File: src/rtl/nibble_serial_add_ctrl.sv
// Sequencer that runs one WIDTH-bit add through an external 4-bit adder, one nibble per cycle, LSB first.
// Optional feature: define NSA_SUB_EN to enable subtraction (A - B) via in_sub.
module nibble_serial_add_ctrl #(
  parameter int WIDTH = 16
) (
  input  logic             clk,
  input  logic             rst_n,
  input  logic             in_valid,
  output logic             in_ready,
  input  logic [WIDTH-1:0] in_a,
  input  logic [WIDTH-1:0] in_b,
  input  logic             in_cin,
  input  logic             in_sub,
  output logic             out_valid,
  input  logic             out_ready,
  output logic [WIDTH-1:0] out_sum,
  output logic             out_cout,
  output logic             busy,
  output logic [3:0]       adder_a,
  output logic [3:0]       adder_b,
  output logic             adder_cin,
  input  logic [3:0]       adder_s,
  input  logic             adder_cout
);
  localparam int NIB = WIDTH / 4;
  localparam int IW  = (NIB > 1) ? $clog2(NIB) : 1;

  typedef enum logic [1:0] {IDLE, RUN, DONE} state_t;

  state_t           state;
  logic [WIDTH-1:0] op_a;
  logic [WIDTH-1:0] op_b;
  logic [WIDTH-1:0] sum;
  logic             carry;
  logic [IW-1:0]    idx;
  logic             sub_req;
  logic             accept;
  logic             last;
  logic [WIDTH-1:0] b_capt;
  logic             cin_capt;

`ifdef NSA_SUB_EN
  assign sub_req = in_sub;
`else
  logic unused_sub;
  assign unused_sub = in_sub;
  assign sub_req    = 1'b0;
`endif

  // Subtraction is A + ~B + 1, so the inversion and forced carry happen at capture time.
  assign b_capt   = sub_req ? ~in_b : in_b;
  assign cin_capt = sub_req ? 1'b1 : in_cin;
  assign accept   = in_valid & in_ready;
  assign last     = (idx == IW'(NIB - 1));
  assign out_sum  = sum;

  always_comb begin
    adder_a   = 4'h0;
    adder_b   = 4'h0;
    adder_cin = 1'b0;
    if (state == RUN) begin
      for (int n = 0; n < NIB; n++) begin
        if (idx == IW'(n)) begin
          adder_a = op_a[4*n +: 4];
          adder_b = op_b[4*n +: 4];
        end
      end
      adder_cin = carry;
    end
  end

  // Operand holding registers: data only, no reset needed.
  always_ff @(posedge clk) begin
    if (accept) begin
      op_a <= in_a;
      op_b <= b_capt;
    end
  end

  always_ff @(posedge clk or negedge rst_n) begin
    if (!rst_n) begin
      state     <= IDLE;
      idx       <= '0;
      carry     <= 1'b0;
      sum       <= '0;
      out_cout  <= 1'b0;
      out_valid <= 1'b0;
      busy      <= 1'b0;
      in_ready  <= 1'b1;
    end else begin
      case (state)
        IDLE: begin
          if (in_valid) begin
            carry    <= cin_capt;
            idx      <= '0;
            in_ready <= 1'b0;
            busy     <= 1'b1;
            state    <= RUN;
          end
        end
        RUN: begin
          for (int n = 0; n < NIB; n++) begin
            if (idx == IW'(n)) sum[4*n +: 4] <= adder_s;
          end
          carry <= adder_cout;
          idx   <= idx + 1'b1;
          if (last) begin
            out_cout  <= adder_cout;
            out_valid <= 1'b1;
            state     <= DONE;
          end
        end
        DONE: begin
          if (out_ready) begin
            out_valid <= 1'b0;
            busy      <= 1'b0;
            in_ready  <= 1'b1;
            state     <= IDLE;
          end
        end
        default: begin
          out_valid <= 1'b0;
          busy      <= 1'b0;
          in_ready  <= 1'b1;
          state     <= IDLE;
        end
      endcase
    end
  end
endmodule

File: config.mk
export PLATFORM = asap7
export DESIGN_NAME = nibble_serial_add_ctrl
export DESIGN_NICKNAME = d
export VERILOG_FILES = /design/src/rtl/nibble_serial_add_ctrl.sv
export SDC_FILE = /design/constraint.sdc
export NUM_CORES = 1
export LEC_CHECK = 0
export ABC_AREA = 1
export ABC_CLOCK_PERIOD_IN_PS = 230
export BUFFER_PORTS_ARGS = -buffer_cell BUFx2_ASAP7_75t_R
export CAP_MARGIN = 20
export CORE_MARGIN = 1
export CORE_UTILIZATION = 30
export CORNER = BC
export CTS_BUF_LIST = BUFx8_ASAP7_75t_R
export CTS_CLUSTER_DIAMETER = 20
export CTS_CLUSTER_SIZE = 25
export DETAILED_ROUTE_END_ITERATION = 8
export GPL_TIMING_DRIVEN = 0
export SLEW_MARGIN = 5
export SYNTH_ARGS = -nofsm -noshare
export SYNTH_HDL_FRONTEND = slang
export SYNTH_SLANG_ARGS = --single-unit
File: constraint.sdc
# times in ps, capacitances in fF
create_clock -name clk -period 230 [get_ports clk]
set_input_delay 11.5 -clock clk [delete_from_list [all_inputs] [get_ports clk]]
set_output_delay 11.5 -clock clk [all_outputs]
set_load 1 [all_outputs]
Word level (Yosys, flattened, before mapping)

Index checks and enable logic that the tools add are counted.

Add/sub/neg operators: 1
$mul: 0
Divide/modulo/power cells: 0
Magnitude comparators: 0
Eq/ne operators: 8
Shifts and indexed selects: 0
Muxes and demuxes: 27
Bitwise operators: 3
Reduce and logical (&&, ||, !) cells: 11

Operators by type and width:

| kind                                           | count |
|---|---|
| two-way mux 4 bit                              | 10 |
| AND reduction 2 bit                            | 5 |
| one-hot mux 1 bit (3 select lines)             | 3 |
| AND reduction 3 bit                            | 3 |
| two-way mux 2 bit                              | 4 |
| two-way mux 1 bit                              | 7 |
| == test 2 bit (second input constant)          | 3 |
| != test 2 bit (second input constant)          | 3 |
| one-hot mux 2 bit (3 select lines)             | 1 |
| == test 2 x 1 -> 1 bit (second input constant) | 2 |
| zero test 2 bit                                | 2 |
| one-hot mux 2 bit (2 select lines)             | 1 |
| adder 2 x 1 -> 2 bit (second input constant)   | 1 |
| NOT 1 bit                                      | 2 |
| one-hot mux 1 bit (2 select lines)             | 1 |
| nonzero test 2 bit                             | 1 |
| bitwise AND 1 bit                              | 1 |

Register bits after elaboration: 57
Latch bits: 0
Memory bits (writable): 0
Memory bits (read-only): 0
Bits of input ports: 43
Output and inout port bits: 29
Logic and storage cells: 63
Memories kept: 0

Logic depth before layout (Yosys ltp)

Gate-level depths: netlist of run 1.

Depth in word-level cells: 6
Gate-level depth with buffers: 7
Mapped depth without buffers: 5

Worst setup path before layout of run 1

No wires, ideal clock.

Kind: register to register
From: register idx[1]
To: register sum[4] (netlist: out_sum[4])
Library setup time: 15.0 ps
Arrival: 138.0 ps
Required time: 215.0 ps
Path slack: 77.0 ps
Stages on the path, launching flop included: 6
Path buffers: 0
Clock period less this slack: 153.0 ps
Path through: DFFASRHQNx1 INVx3 NOR2x2 NAND2x1 NAND2x1 NAND2x1

Cells in the longest elaborated chain, start to end: 2

Ends and longest elaborated chain:

| what                            | line | text |
|---|---|---|
| from (decl)                     | 35   | `logic [IW-1:0] idx;` |
| from (signal assigned)          | 106  | `idx <= idx + 1'b1;` |
| == test 2 x 1 -> 1 bit          | 103  | `if (idx == IW'(n)) sum[4*n +: 4] <= adder_s;` |
| AND reduction 2 bit (no line)   | -    |  |
| to (signal, indexed assignment) | 103  |  |
| to (decl)                       | 33   | `logic [WIDTH-1:0] sum;` |

No other way between the ends.
A chain may end at the register's enable or synchronous reset.

Worst setup path in the final report of run 1

From: register idx[1]
To: output port adder_a[0]

Cells in the longest elaborated chain, start to end: 6
Elaborated cells on any way between the ends: 9
Those cells by class: eq/ne: 3; mux: 5; reduce/logical: 1

Ends and longest elaborated chain:

| what                            | line | text |
|---|---|---|
| zero test 2 bit                 | 63   | `if (idx == IW'(n)) begin` |
| two-way mux 4 bit (3 in series) | 63   |  |
| two-way mux 4 bit (*)           | 63   |  |
| two-way mux 4 bit (*)           | 61   | `if (state == RUN) begin` |
| to (decl)                       | 19   | `output logic [3:0] adder_a,` |

Every way passes the cells marked *; elsewhere a longest branch is shown, timed or not.

==> results.ini, run 1 <==
[outcome]
outcome=completed

[clock_network]
clockBufferDepth=2
cts_setup_buffers=0
cts_tree=built
h-tree-depth=3
cts.sinks=57
cts_resized=0
root_buffer=BUFx8
cts-buffers-inserted=9
clk_pin_slew_ps=10
clk_latency_ps=39
cts_hold_buf=76

[logic_synthesis]
synth_area_um2=43.6
yosys_register_bits=57
ys_seq_area_share_pct=43.2
synth_cell_type_count=21
synthCells=307
ys_warn_count=1
syn_avg_cell_area_um2=0.142

[floorplanning]
die_height_um=14.1
rows=44
fp.coreArea_um2=142
initial_core_util_pct=30.6
dieArea_um2=197
ios=72
die_w_um=14.1

[timing]
tns_ps=0
setup_viol=0
final.min_clock_period_ps=217
fin_hold_ws_ps=1.10
finClkSkew_ps=1.44
min_period_over_period_pct=94.3
slew_viol_final=0
slew_headroom_pct=74.6
fmax_ghz=4.61
tightestPinTransition_ps=81.1
final_hold_viol_count=0
rsz0062_at_grt=no
setup_slack_ps=13.1

[setup_path]
crit_path_top_delay_cell=DFFASRHQNx1
slowest_delay_ps=54
start_kind=flop
worstSetupPathType=reg -> out
worstPathArrival_ps=205
crit_fanout=10
cp_common_cell=NOR2x1
endpoint_kind=output pin
worstPathCellList=BUFx12f, NAND2x2, BUFx6f, NOR2x1, NOR2x1, AOI21x1, BUFx2
r2r_cells=5
cp.required_ps=219

[detailed_routing]
dr_total_vias=3076
wire_per_inst_um=1.53
via_per_inst=5.30
antenna_left=0
routed_wl_um=886
route.detailed.drc=0
drt-initial-drc-count=17
firstDrtPassIters=3

[hold_path]
hold_class=in -> reg
min_path_cells=3

[global_routing]
grt_pass1_wl_um=1450
m2_usage_pct=11.8
track_usage_pct=5.81
grt_max_degree=25
grt_pass1_vias=3231
grt_use_m3_pct=11.8
grt.busiest_layer=M2
gr-usage-m4_pct=3.01
overflow=0

[placement]
place_congestion=0.538
post-place-ws_ps=57.7
dpl.hpwl_um=664
io_buffers=70

[finish]
drive_above_1_share_pct=45.3
area_growth_pct=37.0
antenna_cells=0
final_common_cell=BUFx2
final_cell_mix=BUFx2, NAND2x1, OA21x2, NOR2x1, INVx1
fin_nets=531
nFillCells=732

[pwr]
peakVddDrop_uv=6340
p_per_area_nw_per_um2=40000
power.leakage_uw=0.0314

[flow_run]
max_cap_viol_count=0

==> state kept, by name (all words and copies together) (netlist names) <==
name / flops
out_valid: 1
out_sum: 16
idx: 2
busy: 1
op_a: 16
out_cout: 1
carry: 1
in_ready: 1
op_b: 16
state: 2
==> report_power, final <==
group | switching, µW | internal [µW] | total (µW)
clock network | 135 | 182 | 317
registers | 146 | 694 | 840
logic | 662 | 568 | 1230
==> metrics by stage <==
step / cell area, µm² / total power, µW / util (%) / cells
2_1_floorplan: 44.6 / 1830 / - / 331
3_3_place_gp: 52.3 / 2060 / 36.7 / 489
3_5_place_dp: 52.3 / 2060 / 36.7 / 489
4_1_cts: 59.7 / 2410 / 41.9 / 580
5_1_grt: 59.7 / 2480 / 41.9 / 580
6_report: 59.7 / 2390 / 41.9 / 580
==> kinds of logic after synthesis <==
logic type,synth area share (%)
simple gates,34.1
buf+inv,8.00
compound gates,14.7
flops,43.2
other cells,0.100
==> critical path: cells and delay by family, from the launching register on <==
family                 cells  cell delay (ps)
flip-flops                 1               54
AO/OA/AOI/OAI              1               10
AND/OR/NAND/NOR            3               39
buffers and inverters      3               58
==> routing by layer <==
layer	wire, µm	share of wire (%)
M2	356	40
M3	427	48
M4	71	8.0
M5	30	3.4
M6	0	0
M7	0	0
==> cells in the mapped netlist, drive strengths merged <==
cell,number,area share [%]
NAND2,66,14
NOR2,40,8.4
OA21,39,9.1
INV,34,3.7
DFFHQN,32,21
DFFASRHQN,25,22
NOR3,24,8.8
BUF,16,4.3
AOI21,11,2.9
OAI21,9,2.4
NAND3,8,2.9
AND2,1,0.20
AO21,1,0.20
TIEHI,1,0.10
==> worst paths after layout <==
path | startpoint | endpoint | slack [ps]
worst min register to register | busy | busy | 38
worst max-delay path | idx[1] | adder_a[0] | 13
min in group asynchronous | rst_n | in_ready | 3
worst max register to register | idx[1] | out_sum[7] | 64
max in group asynchronous | rst_n | state[1] | 175
worst min-delay path | in_a[14] | op_a[14] | 1
==> cell type report <==
type / count / area, µm² / share of cell area, %
plain buffers: 16 / 1.88 / 3.15
well taps: 88 / 2.57 / 4.30
clock buffers: 9 / 1.57 / 2.64
repair buffers: 146 / 10.6 / 17.8
inverters: 34 / 1.60 / 2.69
flip-flops and latches: 57 / 18.8 / 31.5
tie cells: 25 / 1.09 / 1.83
multi-input cells: 199 / 21.2 / 35.6
clock inverters: 6 / 0.277 / 0.464
Note: power is estimated with default switching activity, not from simulation.
==> inputs of run 2 (changes only) <==
- ABC_CLOCK_PERIOD_IN_PS: 230 -> 240
- CORE_UTILIZATION: 30 -> 57
- PLACE_DENSITY: unset -> 0.84
- clock period: 230 -> 240 ps (I/O delays scaled with it)
==> run 2 against run 1 <==
Net effect:
- critical path depth unchanged
- non-clock buffer count is 1 lower
- largest power group unchanged
- total power is 2.3% lower
- critical endpoint is now adder_a[1]
- cell count is 4.1% lower
==> results.ini, run 2 (same netlist as run 1, synthesis figures left out) <==
[setup_path]
worstPathCellList=BUFx12f, NAND2x2, BUFx6f, NOR2x1, NOR2x1, AOI21x1, BUFx2
rr_endpoint=out_sum[6]
worstSetupPathType=reg -> out
start_kind=flop
crit_fanout=10  ; unchanged
cp_top_family=buffers and inverters
r2r_setup_slack_ps=71  ; +7 ps
r2r_cells=5  ; unchanged
cp.buffers_inverters=3  ; unchanged
endpoint_kind=output pin
cp_common_cell=NOR2x1
cp.required_ps=228  ; +10 ps
worstPathArrival_ps=203  ; -3 ps
worst_r2r_startpoint=idx[1]
slowest_delay_ps=55  ; about the same
crit_path_top_delay_cell=DFFASRHQNx1

[detailed_routing]
routed_wl_um=908  ; +2.5%
wire_per_inst_um=1.63  ; +6.9%
m4_length_um=82  ; +15%
wl_m2_um=310  ; -13%
via_per_inst=5.83  ; +9.8%
route.detailed.drc=0  ; unchanged
antenna_left=0  ; unchanged
dr_total_vias=3239  ; +5.3%
firstDrtPassIters=4  ; +1
wl_m3_um=462  ; +8.2%
drt-initial-drc-count=44  ; +27

[pwr]
power.leakage_uw=0.0315  ; +0.55%
p_per_area_nw_per_um2=39400  ; -1.5%
peakVddDrop_uv=11300  ; +79%

[timing]
fmax_ghz=4.65
finClkSkew_ps=1.90  ; +0.462 ps
slew_headroom_pct=74.9  ; +0.29 points
tightestPinTransition_ps=80.2  ; -0.930 ps
final_hold_viol_count=0  ; unchanged
final.min_clock_period_ps=215
min_period_over_period_pct=89.5
setup_viol=0  ; unchanged
slew_viol_final=0  ; unchanged
tns_ps=0  ; unchanged
rsz0062_at_grt=no

[floorplanning]
fp.coreArea_um2=75.1  ; -47%
ios=72  ; unchanged
dieArea_um2=115  ; -42%
initial_core_util_pct=58.0  ; +27 points
die_height_um=10.7  ; -24%
die_w_um=10.7  ; -24%
rows=32  ; -27%

[clock_network]
cts-buffers-inserted=9  ; unchanged
cts.sinks=57  ; unchanged
h-tree-depth=3  ; unchanged
cts_tree=built
clk_pin_slew_ps=11  ; about the same
clk_latency_ps=39  ; about the same
root_buffer=BUFx8
clockBufferDepth=2  ; unchanged
cts_setup_buffers=0  ; unchanged

[finish]
area_growth_pct=35.7
final_cell_mix=BUFx2, NAND2x1, OA21x2, NOR2x1, DFFHQNx1
fin_nets=530  ; -0.19%
drive_above_1_share_pct=45.9  ; +0.61 points
fin_util_pct=78.7  ; +37 points
final_common_cell=BUFx2
antenna_cells=0  ; unchanged

[hold_path]
hold-path-endpoint=busy
min_path_cells=3  ; unchanged
hold_class=in -> reg
min-delay-start=in_valid

[global_routing]
track_usage_pct=10.3  ; +4.5 points
grt_pass1_vias=3267  ; +1.1%
grt_max_degree=25  ; unchanged
overflow=0  ; unchanged
grt_pass1_wl_um=1460  ; +1.2%

[placement]
dpl.hpwl_um=591  ; -11%
place_congestion=0.519  ; -3.6%
io_buffers=70  ; unchanged

[flow_run]
max_cap_viol_count=0  ; unchanged

[outcome]
outcome=completed

==> run 2: cell count changes in the layout (fill, tap and decap cells not counted) <==
| cell | delta |
|---|---|
| BUFx2 | -1 |
| BUFx8 | +1 |
| INVx1 | -3 |
| INVx3 | +1 |
| INVx2 | +2 |
==> run 2: layout make-up <==
class	count	area [µm²]
multi-input cells	199	21.2
flip-flops and latches	57	18.8
fillers	362	16.0
repair buffers	145	10.6
plain buffers	16	1.88
well taps	64	1.87
clock buffers	10	1.75
inverters	34	1.60
tie cells	25	1.09
clock inverters	6	0.335
==> run 2: where the power goes <==
| group | internal [µW] | leakage [µW] | total (µW) | switching (µW) |
|---|---|---|---|---|
| Clock | 195 | 0.00170 | 335 | 140 |
| Sequential | 664 | 0.00753 | 804 | 140 |
| Combinational | 545 | 0.0223 | 1190 | 648 |
| Total | 1400 | 0.0315 | 2330 | 928 |
==> run 2: how the worst max path moves through the flow <==
stage                start          to  slack, ps  cells after the start
finish              idx[1]  adder_a[1]         25                      7
global route        idx[1]  adder_b[2]         19                      7
CTS                 idx[1]  adder_b[2]         27                      7
detailed placement  idx[1]  adder_b[2]         70                      7
global placement    idx[1]  adder_b[2]         72                      7
floorplan           idx[1]  out_sum[4]         87                      5
==> run 2: through the flow <==
step / cells / area [µm²] / hold slack (ps) / total power [µW] / setup WS, ps
2_1_floorplan: 331 / 44.6 / -13.8 / 1750 / 87.0
3_3_place_gp: 465 / 51.6 / 26.1 / 1960 / 71.8
3_5_place_dp: 465 / 51.6 / 26.8 / 1970 / 69.8
4_1_cts: 551 / 58.8 / 0.0946 / 2330 / 26.8
5_1_grt: 556 / 59.2 / 0.0486 / 2410 / 18.7
6_report: 556 / 59.2 / 0.689 / 2330 / 25.1
==> run 2: tightest hold or removal path: stages <==
cell     delay [ps]
BUFx2            15
NAND2x1          17
OAI21x1           7
==> run 2: what timing repair did <==
action                                  CTS  global route
hold buffers                             70             5
gates resized for setup                   0             0
hold endpoints to repair                 78             5
endpoints found under the setup margin    0             0
==> run 2: per-layer routing <==
metal	GRT usage [%]	part of all wire, %	vias to the layer above
M1	-	-	1300
M4	3.12	9.0	56
M2	21.1	34	1697
M6	0	0	0
M7	0	0	-
M3	21.5	51	186
M5	4.85	5.8	0
==> inputs of run 3 (changes only) <==
- PLACE_DENSITY: 0.84 -> 0.82
==> run 3 against run 2 <==
Net effect:
- die area stayed put
- first-iteration DRC count fell by 45%
- critical path depth stayed put
- critical endpoint is now adder_a[0]
- global-route usage decreased by 0.22 points
- register-to-register slack about the same
- flip-flop and latch count unchanged
- fmax is 0.40% higher
- count of clock-buffer cells in the layout unchanged
- sequential share of layout area grew 0.17 points
- wire length shrank 3.0%
- sequential power hardly changed
- largest cell class unchanged
==> results.ini, run 3 (same netlist as run 1, synthesis figures left out) <==
[placement]
dpl.hpwl_um=596  ; +0.86%
post-place-ws_ps=69.6  ; -0.211 ps
io_buffers=70  ; unchanged
place_congestion=0.561  ; +8.1%

[timing]
slew_viol_final=0  ; unchanged
setup_slack_ps=26.0  ; +0.858 ps
tns_ps=0  ; unchanged
final.min_clock_period_ps=214  ; -0.858 ps
fmax_ghz=4.67  ; +0.40%
fin_hold_ws_ps=0.995  ; +0.307 ps
final_hold_viol_count=0  ; unchanged
rsz0062_at_grt=no
tightestPinTransition_ps=81.6  ; +1.37 ps
slew_headroom_pct=74.5  ; -0.43 points
setup_viol=0  ; unchanged
finClkSkew_ps=1.97  ; +0.0727 ps
min_period_over_period_pct=89.2  ; -0.36 points

[setup_path]
worstPathCellList=BUFx12f, NAND2x2, BUFx6f, NOR2x1, NOR2x1, AOI21x1, BUFx2
crit_path_top_delay_cell=DFFASRHQNx1
slowest_delay_ps=54  ; about the same
crit_fanout=10  ; unchanged
cp.required_ps=228  ; about the same
worstSetupPathType=reg -> out
r2r_cells=5  ; unchanged
start_kind=flop
cp_common_cell=NOR2x1
endpoint_kind=output pin
worstPathArrival_ps=202  ; about the same

[global_routing]
track_usage_pct=10.1  ; -0.22 points
grt_max_degree=25  ; unchanged
grt_pass1_wl_um=1440  ; -1.6%
grt_pass1_vias=3228  ; -1.2%
overflow=0  ; unchanged

[hold_path]
min_path_cells=3  ; unchanged
hold_class=in -> reg

[detailed_routing]
routed_wl_um=881  ; -3.0%
firstDrtPassIters=3  ; -1
route.detailed.drc=0  ; unchanged
via_per_inst=5.88  ; +0.94%
dr_total_vias=3240  ; +0.031%
antenna_left=0  ; unchanged
wire_per_inst_um=1.60  ; -2.1%
drt-initial-drc-count=24  ; -45%

[finish]
final_common_cell=BUFx2
area_growth_pct=35.0
drive_above_1_share_pct=45.6  ; -0.35 points
antenna_cells=0  ; unchanged
fin_nets=526  ; -0.75%
final_cell_mix=BUFx2, NAND2x1, OA21x2, NOR2x1, DFFHQNx1

[floorplanning]
dieArea_um2=115  ; unchanged
initial_core_util_pct=58.0  ; unchanged
ios=72  ; unchanged
die_w_um=10.7  ; unchanged
fp.coreArea_um2=75.1  ; unchanged
rows=32  ; unchanged
die_height_um=10.7  ; unchanged

[clock_network]
clk_latency_ps=39  ; about the same
cts_resized=0  ; unchanged
cts.sinks=57  ; unchanged
cts_setup_buffers=0  ; unchanged
cts-buffers-inserted=9  ; unchanged
cts_tree=built
clockBufferDepth=2  ; unchanged
h-tree-depth=3  ; unchanged
root_buffer=BUFx8
clk_pin_slew_ps=10  ; about the same

[outcome]
outcome=completed

[pwr]
finalPower_uw=2330  ; -0.22%
p_per_area_nw_per_um2=39600  ; +0.33%
peakVddDrop_uv=12400  ; +9.9%
power.leakage_uw=0.0314  ; -0.55%

[flow_run]
max_cap_viol_count=0  ; unchanged

run 3: cell count changes in the layout (fill, tap and decap cells not counted):
cell | before | now
BUFx2 | 148 | 144
INVx2 | 5 | 4
INVx3 | 4 | 5
INVx1 | 31 | 30
run 3: cell type report:
class | count | area, µm²
multi-input cells | 199 | 21.2
flip-flops and latches | 57 | 18.8
fillers | 366 | 16.3
repair buffers | 141 | 10.3
plain buffers | 16 | 1.88
well taps | 64 | 1.87
clock buffers | 10 | 1.75
inverters | 34 | 1.60
tie cells | 25 | 1.09
clock inverters | 5 | 0.306
run 3: metrics by stage:
step           utilization (%)  instances  area [µm²]
2_1_floorplan                -        331        44.6
3_3_place_gp              68.7        465        51.6
3_5_place_dp              68.7        465        51.6
4_1_cts                   77.9        547        58.5
5_1_grt                   78.3        551        58.8
6_report                  78.3        551        58.8
run 3: path summary, 6_finish.rpt:
kind / end / slack [ps] / startpoint
worst min register to register: busy / 39 / busy
worst max register to register: out_sum[6] / 73 / idx[1]
min in group asynchronous: in_ready / 4 / rst_n
worst min-delay path: op_a[12] / 1 / in_a[12]
max in group asynchronous: state[1] / 184 / rst_n
worst max-delay path: adder_a[0] / 26 / idx[1]
run 3: worst max-delay path, delay by kind of cell (launching register included):
family | cells | cell delay [ps]
buffers and inverters | 3 | 58
AOI/OAI and AO/OA | 1 | 9
and+or+nand+nor | 3 | 38
DFF | 1 | 54
run 3: timing repair:
| item | CTS | global route |
|---|---|---|
| hold endpoints to repair | 78 | 4 |
| endpoints found under the setup margin | 0 | 0 |
| hold buffers | 67 | 4 |
run 3: metal layers:
layer	vias to the layer above	wire (µm)	track usage (%)
M1	1291	-	-
M4	61	84	3.41
M6	0	0	0
M2	1707	316	21.8
M5	0	51	4.55
M7	-	0	0
M3	181	428	20.0
run 3: report_power, final:
| group | switching (µW) | leakage [µW] | total, µW | internal [µW] |
|---|---|---|---|---|
| logic | 644 | 0.0221 | 1190 | 544 |
| registers | 139 | 0.00753 | 804 | 665 |
| clock network | 141 | 0.00170 | 336 | 195 |
